--- src/rtl/button_debounce_if.sv ---
// Pushbutton debouncer signal bundle: raw button level in, debounced level, strobes and press count out.
interface button_debounce_if;
    logic       btn_in;
    logic       level;
    logic       press_pulse;
    logic       release_pulse;
    logic       long_pulse;
    logic [7:0] press_count;

    modport master (
        output btn_in,
        input  level, press_pulse, release_pulse, long_pulse, press_count
    );

    modport slave (
        input  btn_in,
        output level, press_pulse, release_pulse, long_pulse, press_count
    );
endinterface

--- src/rtl/button_debounce.sv ---
// Synchronizing pushbutton debouncer with press/release strobes and a wrapping press counter.
// Define BUTTON_DEBOUNCE_LONG_PRESS_EN to build the long-press hold counter and long_pulse strobe.
module button_debounce #(
    parameter int unsigned DEBOUNCE_CYCLES   = 1000000,
    parameter int unsigned LONG_PRESS_CYCLES = 100000000
) (
    input logic              clk,
    input logic              resetn,
    button_debounce_if.slave bus
);
    localparam int CNT_W = $clog2(DEBOUNCE_CYCLES + 1);
    localparam logic [CNT_W-1:0] CNT_ONE = CNT_W'(1);
    localparam logic [CNT_W-1:0] CNT_MAX = CNT_W'(DEBOUNCE_CYCLES);

    if (DEBOUNCE_CYCLES < 1 || LONG_PRESS_CYCLES <= DEBOUNCE_CYCLES) begin : g_param_check
        $error("button_debounce: need DEBOUNCE_CYCLES >= 1 and LONG_PRESS_CYCLES > DEBOUNCE_CYCLES");
    end

    typedef enum logic [1:0] {
        IDLE,
        PRESS_WAIT,
        PRESSED,
        RELEASE_WAIT
    } state_t;

    logic             s1, s2;
    state_t           state, state_next;
    logic [CNT_W-1:0] cnt, cnt_next;
    logic             level_q, level_next;
    logic             press_q, press_next;
    logic             release_q, release_next;
    logic [7:0]       count_q, count_next;

    // Two-flop synchronizer; the raw button is asynchronous to clk.
    always_ff @(posedge clk or negedge resetn) begin
        if (!resetn) begin
            s1 <= 1'b0;
            s2 <= 1'b0;
        end else begin
            s1 <= bus.btn_in;
            s2 <= s1;
        end
    end

    always_ff @(posedge clk or negedge resetn) begin
        if (!resetn) begin
            state     <= IDLE;
            cnt       <= '0;
            level_q   <= 1'b0;
            press_q   <= 1'b0;
            release_q <= 1'b0;
            count_q   <= '0;
        end else begin
            state     <= state_next;
            cnt       <= cnt_next;
            level_q   <= level_next;
            press_q   <= press_next;
            release_q <= release_next;
            count_q   <= count_next;
        end
    end

    // Any bounce back to the old level during a wait state abandons the qualification.
    always_comb begin
        state_next   = state;
        cnt_next     = cnt;
        level_next   = level_q;
        press_next   = 1'b0;
        release_next = 1'b0;
        count_next   = count_q;
        case (state)
            IDLE: begin
                if (s2) begin
                    state_next = PRESS_WAIT;
                    cnt_next   = CNT_ONE;
                end
            end
            PRESS_WAIT: begin
                if (!s2) begin
                    state_next = IDLE;
                    cnt_next   = '0;
                end else if (cnt < CNT_MAX) begin
                    cnt_next = cnt + 1'b1;
                end else begin
                    state_next = PRESSED;
                    cnt_next   = '0;
                    level_next = 1'b1;
                    press_next = 1'b1;
                    count_next = count_q + 8'd1;
                end
            end
            PRESSED: begin
                if (!s2) begin
                    state_next = RELEASE_WAIT;
                    cnt_next   = CNT_ONE;
                end
            end
            RELEASE_WAIT: begin
                if (s2) begin
                    state_next = PRESSED;
                    cnt_next   = '0;
                end else if (cnt < CNT_MAX) begin
                    cnt_next = cnt + 1'b1;
                end else begin
                    state_next   = IDLE;
                    cnt_next     = '0;
                    level_next   = 1'b0;
                    release_next = 1'b1;
                end
            end
            default: begin
                state_next = IDLE;
                cnt_next   = '0;
            end
        endcase
    end

    assign bus.level         = level_q;
    assign bus.press_pulse   = press_q;
    assign bus.release_pulse = release_q;
    assign bus.press_count   = count_q;

`ifdef BUTTON_DEBOUNCE_LONG_PRESS_EN
    localparam int HOLD_W = $clog2(LONG_PRESS_CYCLES + 1);
    localparam logic [HOLD_W-1:0] HOLD_MAX = HOLD_W'(LONG_PRESS_CYCLES);

    logic [HOLD_W-1:0] hold_cnt, hold_next;
    logic              long_q, long_next;

    always_ff @(posedge clk or negedge resetn) begin
        if (!resetn) begin
            hold_cnt <= '0;
            long_q   <= 1'b0;
        end else begin
            hold_cnt <= hold_next;
            long_q   <= long_next;
        end
    end

    // Saturation makes the strobe fire once per press; a release accepted on the same edge wins.
    always_comb begin
        hold_next = hold_cnt;
        long_next = 1'b0;
        if (state == PRESS_WAIT && state_next == PRESSED) begin
            hold_next = '0;
        end else if ((state == PRESSED || state == RELEASE_WAIT) && hold_cnt < HOLD_MAX) begin
            hold_next = hold_cnt + 1'b1;
            long_next = (hold_cnt + 1'b1 == HOLD_MAX) && (state_next != IDLE);
        end
    end

    assign bus.long_pulse = long_q;
`else
    assign bus.long_pulse = 1'b0;
`endif

endmodule

--- src/flat_wrapper.sv ---
// flat-port wrapper written by rule: the top's interface ports become plain ports
module button_debounce_flat 
#(
    parameter int unsigned DEBOUNCE_CYCLES   = 1000000,
    parameter int unsigned LONG_PRESS_CYCLES = 100000000
)
  (clk, resetn, bus_btn_in, bus_level, bus_press_pulse, bus_release_pulse, bus_long_pulse, bus_press_count);
  button_debounce_if bus_i ();
  input logic clk;
  input logic resetn;
  input wire logic [$bits(bus_i.btn_in)-1:0] bus_btn_in;
  output wire logic [$bits(bus_i.level)-1:0] bus_level;
  output wire logic [$bits(bus_i.press_pulse)-1:0] bus_press_pulse;
  output wire logic [$bits(bus_i.release_pulse)-1:0] bus_release_pulse;
  output wire logic [$bits(bus_i.long_pulse)-1:0] bus_long_pulse;
  output wire logic [$bits(bus_i.press_count)-1:0] bus_press_count;
  assign bus_i.btn_in = bus_btn_in;
  assign bus_level = bus_i.level;
  assign bus_press_pulse = bus_i.press_pulse;
  assign bus_release_pulse = bus_i.release_pulse;
  assign bus_long_pulse = bus_i.long_pulse;
  assign bus_press_count = bus_i.press_count;
  button_debounce #(.DEBOUNCE_CYCLES(DEBOUNCE_CYCLES), .LONG_PRESS_CYCLES(LONG_PRESS_CYCLES)) u_core (.clk(clk), .resetn(resetn), .bus(bus_i));
endmodule
--- config.mk ---
export PLATFORM = ihp-sg13g2
export DESIGN_NAME = button_debounce_flat
export DESIGN_NICKNAME = d
export VERILOG_FILES = /design/src/rtl/button_debounce_if.sv /design/src/rtl/button_debounce.sv /design/src/flat_wrapper.sv
export SDC_FILE = /design/constraint.sdc
export NUM_CORES = 1
export LEC_CHECK = 0
export BUFFER_PORTS_ARGS = -buffer_cell sg13g2_buf_1
export CORE_MARGIN = 24
export CORE_UTILIZATION = 46
export CTS_CLUSTER_SIZE = 7
export DETAILED_ROUTE_END_ITERATION = 6
export HOLD_SLACK_MARGIN = 0.05
export PLACE_DENSITY = 0.72
export SLEW_MARGIN = 20
export SYNTH_ARGS = -nofsm -noshare
export SYNTH_HDL_FRONTEND = slang
export SYNTH_SLANG_ARGS = --single-unit
--- constraint.sdc ---
create_clock -name clk -period 1.5 [get_ports clk]
set_input_delay 0.15 -clock clk [delete_from_list [all_inputs] [get_ports clk]]
set_output_delay 0.15 -clock clk [all_outputs]
set_load 0.05 [all_outputs]
==> summary.log, run 1 <==
INFO  sta            worstMarginPinSlew=342ps
INFO  sta            number_of_max_fanout_violations_in_the_final_report=0
INFO  sta            grt_setup_unrepaired=false
INFO  pwr            pwr-share-clk=25.5%
INFO  placed_design  detailedPlace.worstSlack=252ps
INFO  pwr            power.share.switching=15.0%
INFO  clock_network  clk_transition_reported_paths=40ps
INFO  grt            first_global_vias=1220
INFO  grt            antenna_violations_before_repair=0
INFO  drt            drt-metal2-wl=2480um
INFO  hold_path      hold_path_end=u_core.s2
INFO  layout         diodes=0
INFO  placed_design  placed_wire_length_estimate_after_detailed_placement=3380um
INFO  drt            final_antenna_net_count=0
INFO  drt            dr.first_iter.drc_count=49
INFO  clock_network  cts_resized=0
INFO  clock_network  root_buffer_selected_by_cts=sg13g2_buf_4
INFO  synthesis      synth_area_per_cell=18.5um2
INFO  hold_path      hp-start=u_core.s1
INFO  hold_path      hold_depth=0
INFO  clock_network  cts-root-to-sink-buffers=2
INFO  grt            groute.usage.overall=4.12%
INFO  clock_network  cts.repair_timing.setup_buffer_count=0
INFO  die            num_io_pins=15
INFO  layout         finish.utilization=54.6%
INFO  pwr            power.leakage=190nW
INFO  sta            timing.max_slew.rel_slack=86.4%
INFO  grt            grt_start_max_net_pins=9
INFO  pwr            power_frac_seq=71.8%
INFO  die            core_area=6130um2
INFO  synthesis      seq_area_frac_synth=56.5%
INFO  synthesis      synth.cell_area=3040um2
INFO  status         status=complete, no violations
INFO  layout         final_nets=198
INFO  die            rows=20
INFO  worst_setup_path path_max_fanout=5
INFO  grt            grt_first_pass_wirelength=7520um
INFO  placed_design  placed_cell_area=3180um2
INFO  die            die_area=16700um2
INFO  sta            total_negative_setup_slack=0ps
INFO  pwr            power_density=532nW/um2
INFO  placed_design  gp_congestion=0.473
INFO  hold_path      min_path_type=reg -> reg
INFO  sta            clock_skews=7.51ps
INFO  layout         area.growth.synth_to_final=10.3%
INFO  sta            post_route_worst_setup_slack=219ps
INFO  worst_setup_path worst_path_max_delay_cell=sg13g2_nand4_1
INFO  clock_network  cts_tree=done
INFO  pwr            combinationalPowerShare=2.7%
INFO  pwr            p_int=1.51mW
INFO  clock_network  clk_latency=220ps
INFO  worst_setup_path rr_startpoint=u_core.cnt[6]
INFO  drt            drc=0
INFO  synthesis      synth.distinct_cells=26
INFO  worst_setup_path crit-reg2reg-capture=u_core.cnt[18]
INFO  worst_setup_path crit_path_frequent_cell=sg13g2_nand4_1
INFO  layout         share_of_cells_above_drive_strength_1=8.59%
INFO  worst_setup_path worst_path_dominant_cell_family=simple AND/OR/NAND/NOR gates
INFO  sta            hold_violations=0
INFO  drt            detailroute.via_count=1225
INFO  sta            final.period_utilization=85.4%
INFO  clock_network  h-tree-depth=3
INFO  drt            metal4RoutedLength=109um
INFO  clock_network  hold_buffers_post_cts=1
INFO  layout         layout.cell_area.non_filler=3350um2
INFO  placed_design  placed_cells=183
INFO  synthesis      synth.yosys.warnings=1
INFO  job            maxCapViolations=0
INFO  drt            metal3_wirelength=1990um
INFO  drt            routed_length_per_instance=23.2um
INFO  clock_network  cts_made_buffers=9
INFO  drt            first_pass_iters=4
INFO  grt            global_route.overflow_total=0
INFO  sta            period_needed=1280ps
INFO  drt            route.final.wire_length=4590um
INFO  worst_setup_path regToRegSetupSlack=220ps
INFO  sta            maxSlewViolCount=0
INFO  die            vertical_extent_of_the_die=129um
INFO  worst_setup_path criticalPathCategory=reg -> reg
INFO  sta            final-setup-viol-count=0
INFO  sta            max_freq=781MHz
INFO  worst_setup_path crit_buf_inv=0
INFO  pwr            p_sw=0.267mW
INFO  synthesis      postSynthCellCount=164
INFO  worst_setup_path worstPathArrival=1380ps
INFO  synthesis      yosys_register_bits=35
INFO  worst_setup_path path_cells=nand4_1, nor4_2, nand4_1, xor2_1, nor2_1
INFO  worst_setup_path crit_path_max_incr_delay=330ps
INFO  synthesis      nets_in_the_synthesized_netlist=167
INFO  die            chip_width=129um
INFO  pwr            irDropWorstVdd=2200uV
INFO  worst_setup_path ff2ff_path_depth=5
INFO  worst_setup_path critical_path_endpoint_category=flop
INFO  layout         finish.cell_count_without_fillers=198
INFO  drt            vias_per_cell=6.19
INFO  placed_design  io_buffer_count=13
INFO  die            tapCellCount=0
INFO  clock_network  cts_num_sinks=35
INFO  synthesis      yosys_most_used_dff=sg13g2_dfrbpq_1
INFO  worst_setup_path cp.required=1600ps
INFO  worst_setup_path critical_path.startpoint_type=flop
INFO  die            initial_utilization=49.5%
power by group through the flow:
stage | Sequential (mW) | Combinational (mW) | Clock, mW
after global routing | 1.28 | 0.0531 | 0.498
after detailed placement | 1.29 | 0.0454 | 0
after floorplan | 1.29 | 0.0243 | 0
after CTS | 1.28 | 0.0475 | 0.465
after global placement | 1.29 | 0.0442 | 0
final | 1.28 | 0.0473 | 0.455
area by class of cell:
class	instances	area, um2
clock buffer	9	131
clock inverter	5	27.2
fill	325	2780
inverter	8	43.5
multi-input combinational	118	1250
sequential	35	1710
tie	1	7.26
timing repair buffer	22	172
cells by family after synthesis:
group,count (synthesis),synth area share [%]
AND/OR/NAND/NOR,79,24.0
AO/OA/AOI/OAI,13,4.84
other,1,0.239
buffers and inverters,10,1.97
XOR/XNOR,26,12.4
flip-flops,35,56.5
worst max-delay path by stage:
stage | startpoint | endpoint | slack [ps] | depth (start not counted)
CTS | u_core.cnt[6] | u_core.cnt[18] | 220 | 5
global placement | u_core.cnt[6] | u_core.cnt[18] | 280 | 5
finish | u_core.cnt[6] | u_core.cnt[18] | 220 | 5
floorplan | u_core.bus.press_count[0] | u_core.bus.press_count[7] | 370 | 4
global route | u_core.cnt[6] | u_core.cnt[17] | 90 | 5
detailed placement | u_core.cnt[6] | u_core.cnt[18] | 250 | 5
cells in the mapped netlist, types with 4 or more instances:
master           number  share of area [%]
sg13g2_dfrbpq_1      35                 56
sg13g2_nor2_1        19                4.5
sg13g2_xnor2_1       15                7.2
sg13g2_nand2_1       14                3.3
sg13g2_nand3_1       12                3.6
sg13g2_xor2_1        11                5.3
sg13g2_nand4_1       10                3.6
sg13g2_inv_1          8                1.4
sg13g2_nor3_1         5                1.5
sg13g2_and2_1         4                1.2
sequential cells by signal, indices dropped and copies added (netlist names):
| signal | count |
|---|---|
| u_core.bus.press_count | 8 |
| u_core.s2 | 1 |
| u_core.bus.level | 1 |
| u_core.cnt | 20 |
| u_core.state | 2 |
| u_core.s1 | 1 |
| u_core.bus.press_pulse | 1 |
| u_core.bus.release_pulse | 1 |
routing by layer:
| metal | part of all wire [%] | track usage [%] |
|---|---|---|
| Metal4 | 2.4 | 0 |
| Metal3 | 43 | 6.08 |
| Metal5 | 0 | 0 |
| Metal2 | 54 | 11.0 |
cell usage in the layout, fill, tap and decap left out:
| master | n |
|---|---|
| sg13g2_a21o_1 | 2 |
| sg13g2_a21oi_1 | 2 |
| sg13g2_a21oi_2 | 3 |
| sg13g2_a22oi_1 | 3 |
| sg13g2_and2_1 | 4 |
| sg13g2_and4_1 | 3 |
| sg13g2_buf_1 | 19 |
| sg13g2_buf_2 | 2 |
| sg13g2_buf_4 | 9 |
| sg13g2_dfrbpq_1 | 35 |
| sg13g2_dlygate4sd3_1 | 1 |
| sg13g2_inv_1 | 13 |
| sg13g2_nand2_1 | 14 |
| sg13g2_nand2b_1 | 1 |
| sg13g2_nand3_1 | 12 |
| sg13g2_nand4_1 | 10 |
| sg13g2_nor2_1 | 19 |
| sg13g2_nor2_2 | 1 |
| sg13g2_nor2b_1 | 1 |
| sg13g2_nor3_1 | 5 |
| sg13g2_nor4_1 | 3 |
| sg13g2_nor4_2 | 2 |
| sg13g2_o21ai_1 | 3 |
| sg13g2_or2_1 | 3 |
| sg13g2_or4_1 | 1 |
| sg13g2_tielo | 1 |
| sg13g2_xnor2_1 | 15 |
| sg13g2_xor2_1 | 11 |
per-stage QoR:
stage               power, mW  hold WS [ps]
global route             1.83           206
CTS                      1.79           197
detailed placement       1.34           186
floorplan                1.32           182
global placement         1.34           184
finish                   1.78           196
Power figures use the tool's default switching activity.
==> inputs of run 2 (changes only) <==
--- a/config.mk
+++ b/config.mk
@@ -5,6 +5,7 @@
 export SDC_FILE = /design/constraint.sdc
 export NUM_CORES = 1
 export LEC_CHECK = 0
+export ABC_AREA = 1
 export BUFFER_PORTS_ARGS = -buffer_cell sg13g2_buf_1
 export CORE_MARGIN = 24
 export CORE_UTILIZATION = 46
==> run 2 against run 1 <==
Compared with the run above: cell count up 7.1%; cell area down 2.2%; sequential cell count unchanged; via count about the same; fmax down 1.3%; setup slack worse by 17 ps; die area down 1.4%; utilization down 0.54 points; critical endpoint is now u_core.cnt[14]; largest power group unchanged; highest routed layer unchanged.
==> summary.log, run 2 <==
INFO  status         status=complete, no violations
INFO  pwr            p_int=1.60mW
INFO  synthesis      post-synth-top-area-cell=sg13g2_dfrbpq_1
INFO  hold_path      min_path_type=in -> async
INFO  grt            first_global_vias=1279
INFO  die            num_io_pins=15
INFO  die            die_area=16500um2
INFO  sta            max_freq=770MHz
INFO  clock_network  root_buffer_selected_by_cts=sg13g2_buf_4
INFO  sta            grt_setup_unrepaired=false
INFO  sta            fin_hold_ws=165ps
INFO  synthesis      postSynthCellCount=178
INFO  sta            post_route_worst_setup_slack=202ps
INFO  die            chip_width=128um
INFO  sta            clock_skews=4.21ps
INFO  worst_setup_path worst_path_max_delay_cell=sg13g2_nand4_1
INFO  placed_design  detailedPlace.worstSlack=214ps
INFO  placed_design  placed_wire_length_estimate_after_detailed_placement=3350um
INFO  clock_network  cts_num_sinks=35
INFO  pwr            power_density=599nW/um2
INFO  pwr            combinationalPowerShare=8.8%
INFO  sta            final.period_utilization=86.5%
INFO  die            core_area=6060um2
INFO  clock_network  cts_resized=0
INFO  synthesis      yosys_register_bits=35
INFO  synthesis      yosys.area.top_type_share=57.8%
INFO  grt            antenna_violations_before_repair=0
INFO  layout         share_of_cells_above_drive_strength_1=9.91%
INFO  worst_setup_path worstPathArrival=1400ps
INFO  sta            maxSlewViolCount=0
INFO  clock_network  cts_made_buffers=9
INFO  drt            drc=0
INFO  synthesis      synth_most_common_cell=sg13g2_dfrbpq_1
INFO  grt            groute.usage.overall=4.12%
INFO  placed_design  io_buffer_count=13
INFO  pwr            power.share.switching=18.3%
INFO  layout         diodes=0
INFO  grt            grt_start_max_net_pins=9
INFO  layout         largest_register_ff_count=20
INFO  worst_setup_path path_max_fanout=6
INFO  grt            global_route.overflow_total=0
INFO  synthesis      synth.distinct_cells=28
INFO  drt            routed_length_per_instance=20.5um
INFO  worst_setup_path criticalPathCategory=reg -> reg
INFO  synthesis      synth.cell_area=2970um2
INFO  sta            worstMarginPinSlew=274ps
INFO  clock_network  hold_buffers_post_cts=1
INFO  synthesis      synth_common_cells=35 x sg13g2_dfrbpq_1, 27 x sg13g2_nand2_1, 18 x sg13g2_inv_1
INFO  drt            final_antenna_net_count=0
INFO  clock_network  cts-root-to-sink-buffers=2
INFO  pwr            power.leakage=186nW
INFO  die            initial_utilization=49.0%
INFO  pwr            power_frac_seq=68.6%
INFO  pwr            irDropWorstVdd=4940uV
INFO  sta            number_of_max_fanout_violations_in_the_final_report=0
INFO  layout         layout.cells.most_common=sg13g2_dfrbpq_1
INFO  grt            grt_first_pass_wirelength=7500um
INFO  worst_setup_path path_cells=xnor2_1, nand2_2, nand4_1, nor3_2, nand3_1, nand2b_2, nor2b_2
INFO  layout         layout.cell_area.non_filler=3280um2
INFO  drt            detailroute.via_count=1226
INFO  worst_setup_path critical_path_endpoint_category=flop
INFO  pwr            pwr-share-clk=22.6%
INFO  clock_network  clk_transition_reported_paths=40ps
INFO  synthesis      synth_area_per_cell=16.7um2
INFO  layout         layout_common_cells=35 x sg13g2_dfrbpq_1, 27 x sg13g2_nand2_1, 23 x sg13g2_inv_1, 21 x sg13g2_buf_1, 17 x sg13g2_nor2_1
INFO  layout         top_register=u_core.cnt
INFO  clock_network  cts_tree=done
INFO  drt            vias_per_cell=5.78
INFO  die            vertical_extent_of_the_die=128um
INFO  drt            route.final.wire_length=4350um
INFO  sta            hold_violations=0
INFO  synthesis      netlist_top_cells_area=sg13g2_dfrbpq_1 58%, sg13g2_nand2_1 6.6%, sg13g2_nor2_1 4.2%
INFO  synthesis      seq_area_frac_synth=57.8%
INFO  worst_setup_path cp.required=1600ps
INFO  worst_setup_path critical_path.startpoint_type=flop
INFO  pwr            p_sw=0.360mW
INFO  drt            first_pass_iters=4
INFO  sta            period_needed=1300ps
INFO  die            tapCellCount=0
INFO  layout         area.growth.synth_to_final=10.5%
INFO  clock_network  h-tree-depth=3
INFO  sta            total_negative_setup_slack=0ps
INFO  synthesis      yosys_most_used_dff=sg13g2_dfrbpq_1
INFO  layout         final_nets=212
INFO  placed_design  placed_cell_area=3100um2
INFO  synthesis      synth.yosys.warnings=1
INFO  sta            final-setup-viol-count=0
INFO  synthesis      nets_in_the_synthesized_netlist=181
INFO  placed_design  gp_congestion=0.445
INFO  worst_setup_path crit_path_max_incr_delay=260ps
INFO  sta            timing.max_slew.rel_slack=89.1%
INFO  clock_network  cts.repair_timing.setup_buffer_count=0
INFO  clock_network  clk_latency=220ps
INFO  drt            dr.first_iter.drc_count=69
INFO  job            maxCapViolations=0
INFO  die            rows=20
run 2: cell types whose count changed in the layout (fill, tap and decap cells not counted), moves of 6 or more:
cell,before,now
sg13g2_a21oi_1,2,8
sg13g2_nand2_1,14,27
sg13g2_nand4_1,10,4
sg13g2_nor3_1,5,12
sg13g2_xor2_1,11,1
sg13g2_inv_1,13,23
sg13g2_xnor2_1,15,6
run 2: cell type report:
| class | count | area [um2] |
|---|---|---|
| tie cells | 1 | 7.26 |
| inverters | 20 | 112 |
| fillers | 343 | 2780 |
| repair buffers | 23 | 178 |
| multi-input cells | 119 | 1110 |
| clock inverters | 5 | 27.2 |
| flip-flops and latches | 35 | 1710 |
| clock buffers | 9 | 131 |
run 2: power groups by stage:
| stage | Clock, mW | Combinational, mW | Sequential [mW] |
|---|---|---|---|
| 5_1_grt | 0.497 | 0.195 | 1.35 |
| 4_1_cts | 0.454 | 0.172 | 1.35 |
| 6_report | 0.444 | 0.172 | 1.35 |
| 3_5_place_dp | 0 | 0.170 | 1.36 |
| 2_1_floorplan | 0 | 0.122 | 1.35 |
| 3_3_place_gp | 0 | 0.162 | 1.36 |
run 2: through the flow:
stage / utilization, % / power, mW / instances
final: 54.1 / 1.96 / 212
after global routing: 54.1 / 2.04 / 212
after CTS: 54.1 / 1.97 / 212
after detailed placement: 51.2 / 1.53 / 197
after global placement: 51.2 / 1.52 / 197
after floorplan: - / 1.48 / 178
run 2: logic make-up (layout without fill, tap and decap cells):
family | Yosys count | count (layout) | synth area share [%]
AO/OA/AOI/OAI | 17 | 17 | 5.57
XOR/XNOR | 7 | 7 | 3.43
buffers and inverters | 23 | 57 | 4.65
flip-flops | 35 | 35 | 57.8
multiplexers | 1 | 1 | 0.612
other | 1 | 1 | 0.245
AND/OR/NAND/NOR | 94 | 94 | 27.7
run 2: per-layer routing:
layer   track usage [%]  up-vias  wire [um]
Metal1                -      666          -
Metal2             10.7      537       2450
Metal3             6.23       23       1790
Metal4           0.0860        0        116
Metal5                0        -          0
run 2: critical path: cells and delay by family, from the launching register on:
| kind | cells | cell delay [ps] |
|---|---|---|
| AND/OR/NAND/NOR | 6 | 840 |
| XOR/XNOR | 1 | 130 |
| flip-flops | 1 | 220 |
run 2: worst paths after layout:
check | start | to | slack, ps | cells past startpoint
hold reg to reg | u_core.s1 | u_core.s2 | 200 | 0
setup / recovery | u_core.s2 | u_core.cnt[14] | 200 | 7
max in group asynchronous | resetn | u_core.cnt[8] | 870 | 3
hold / removal | resetn | u_core.bus.press_count[2] | 170 | 1
setup reg to reg | u_core.s2 | u_core.cnt[14] | 200 | 7
min in group clk | u_core.s1 | u_core.s2 | 200 | 0
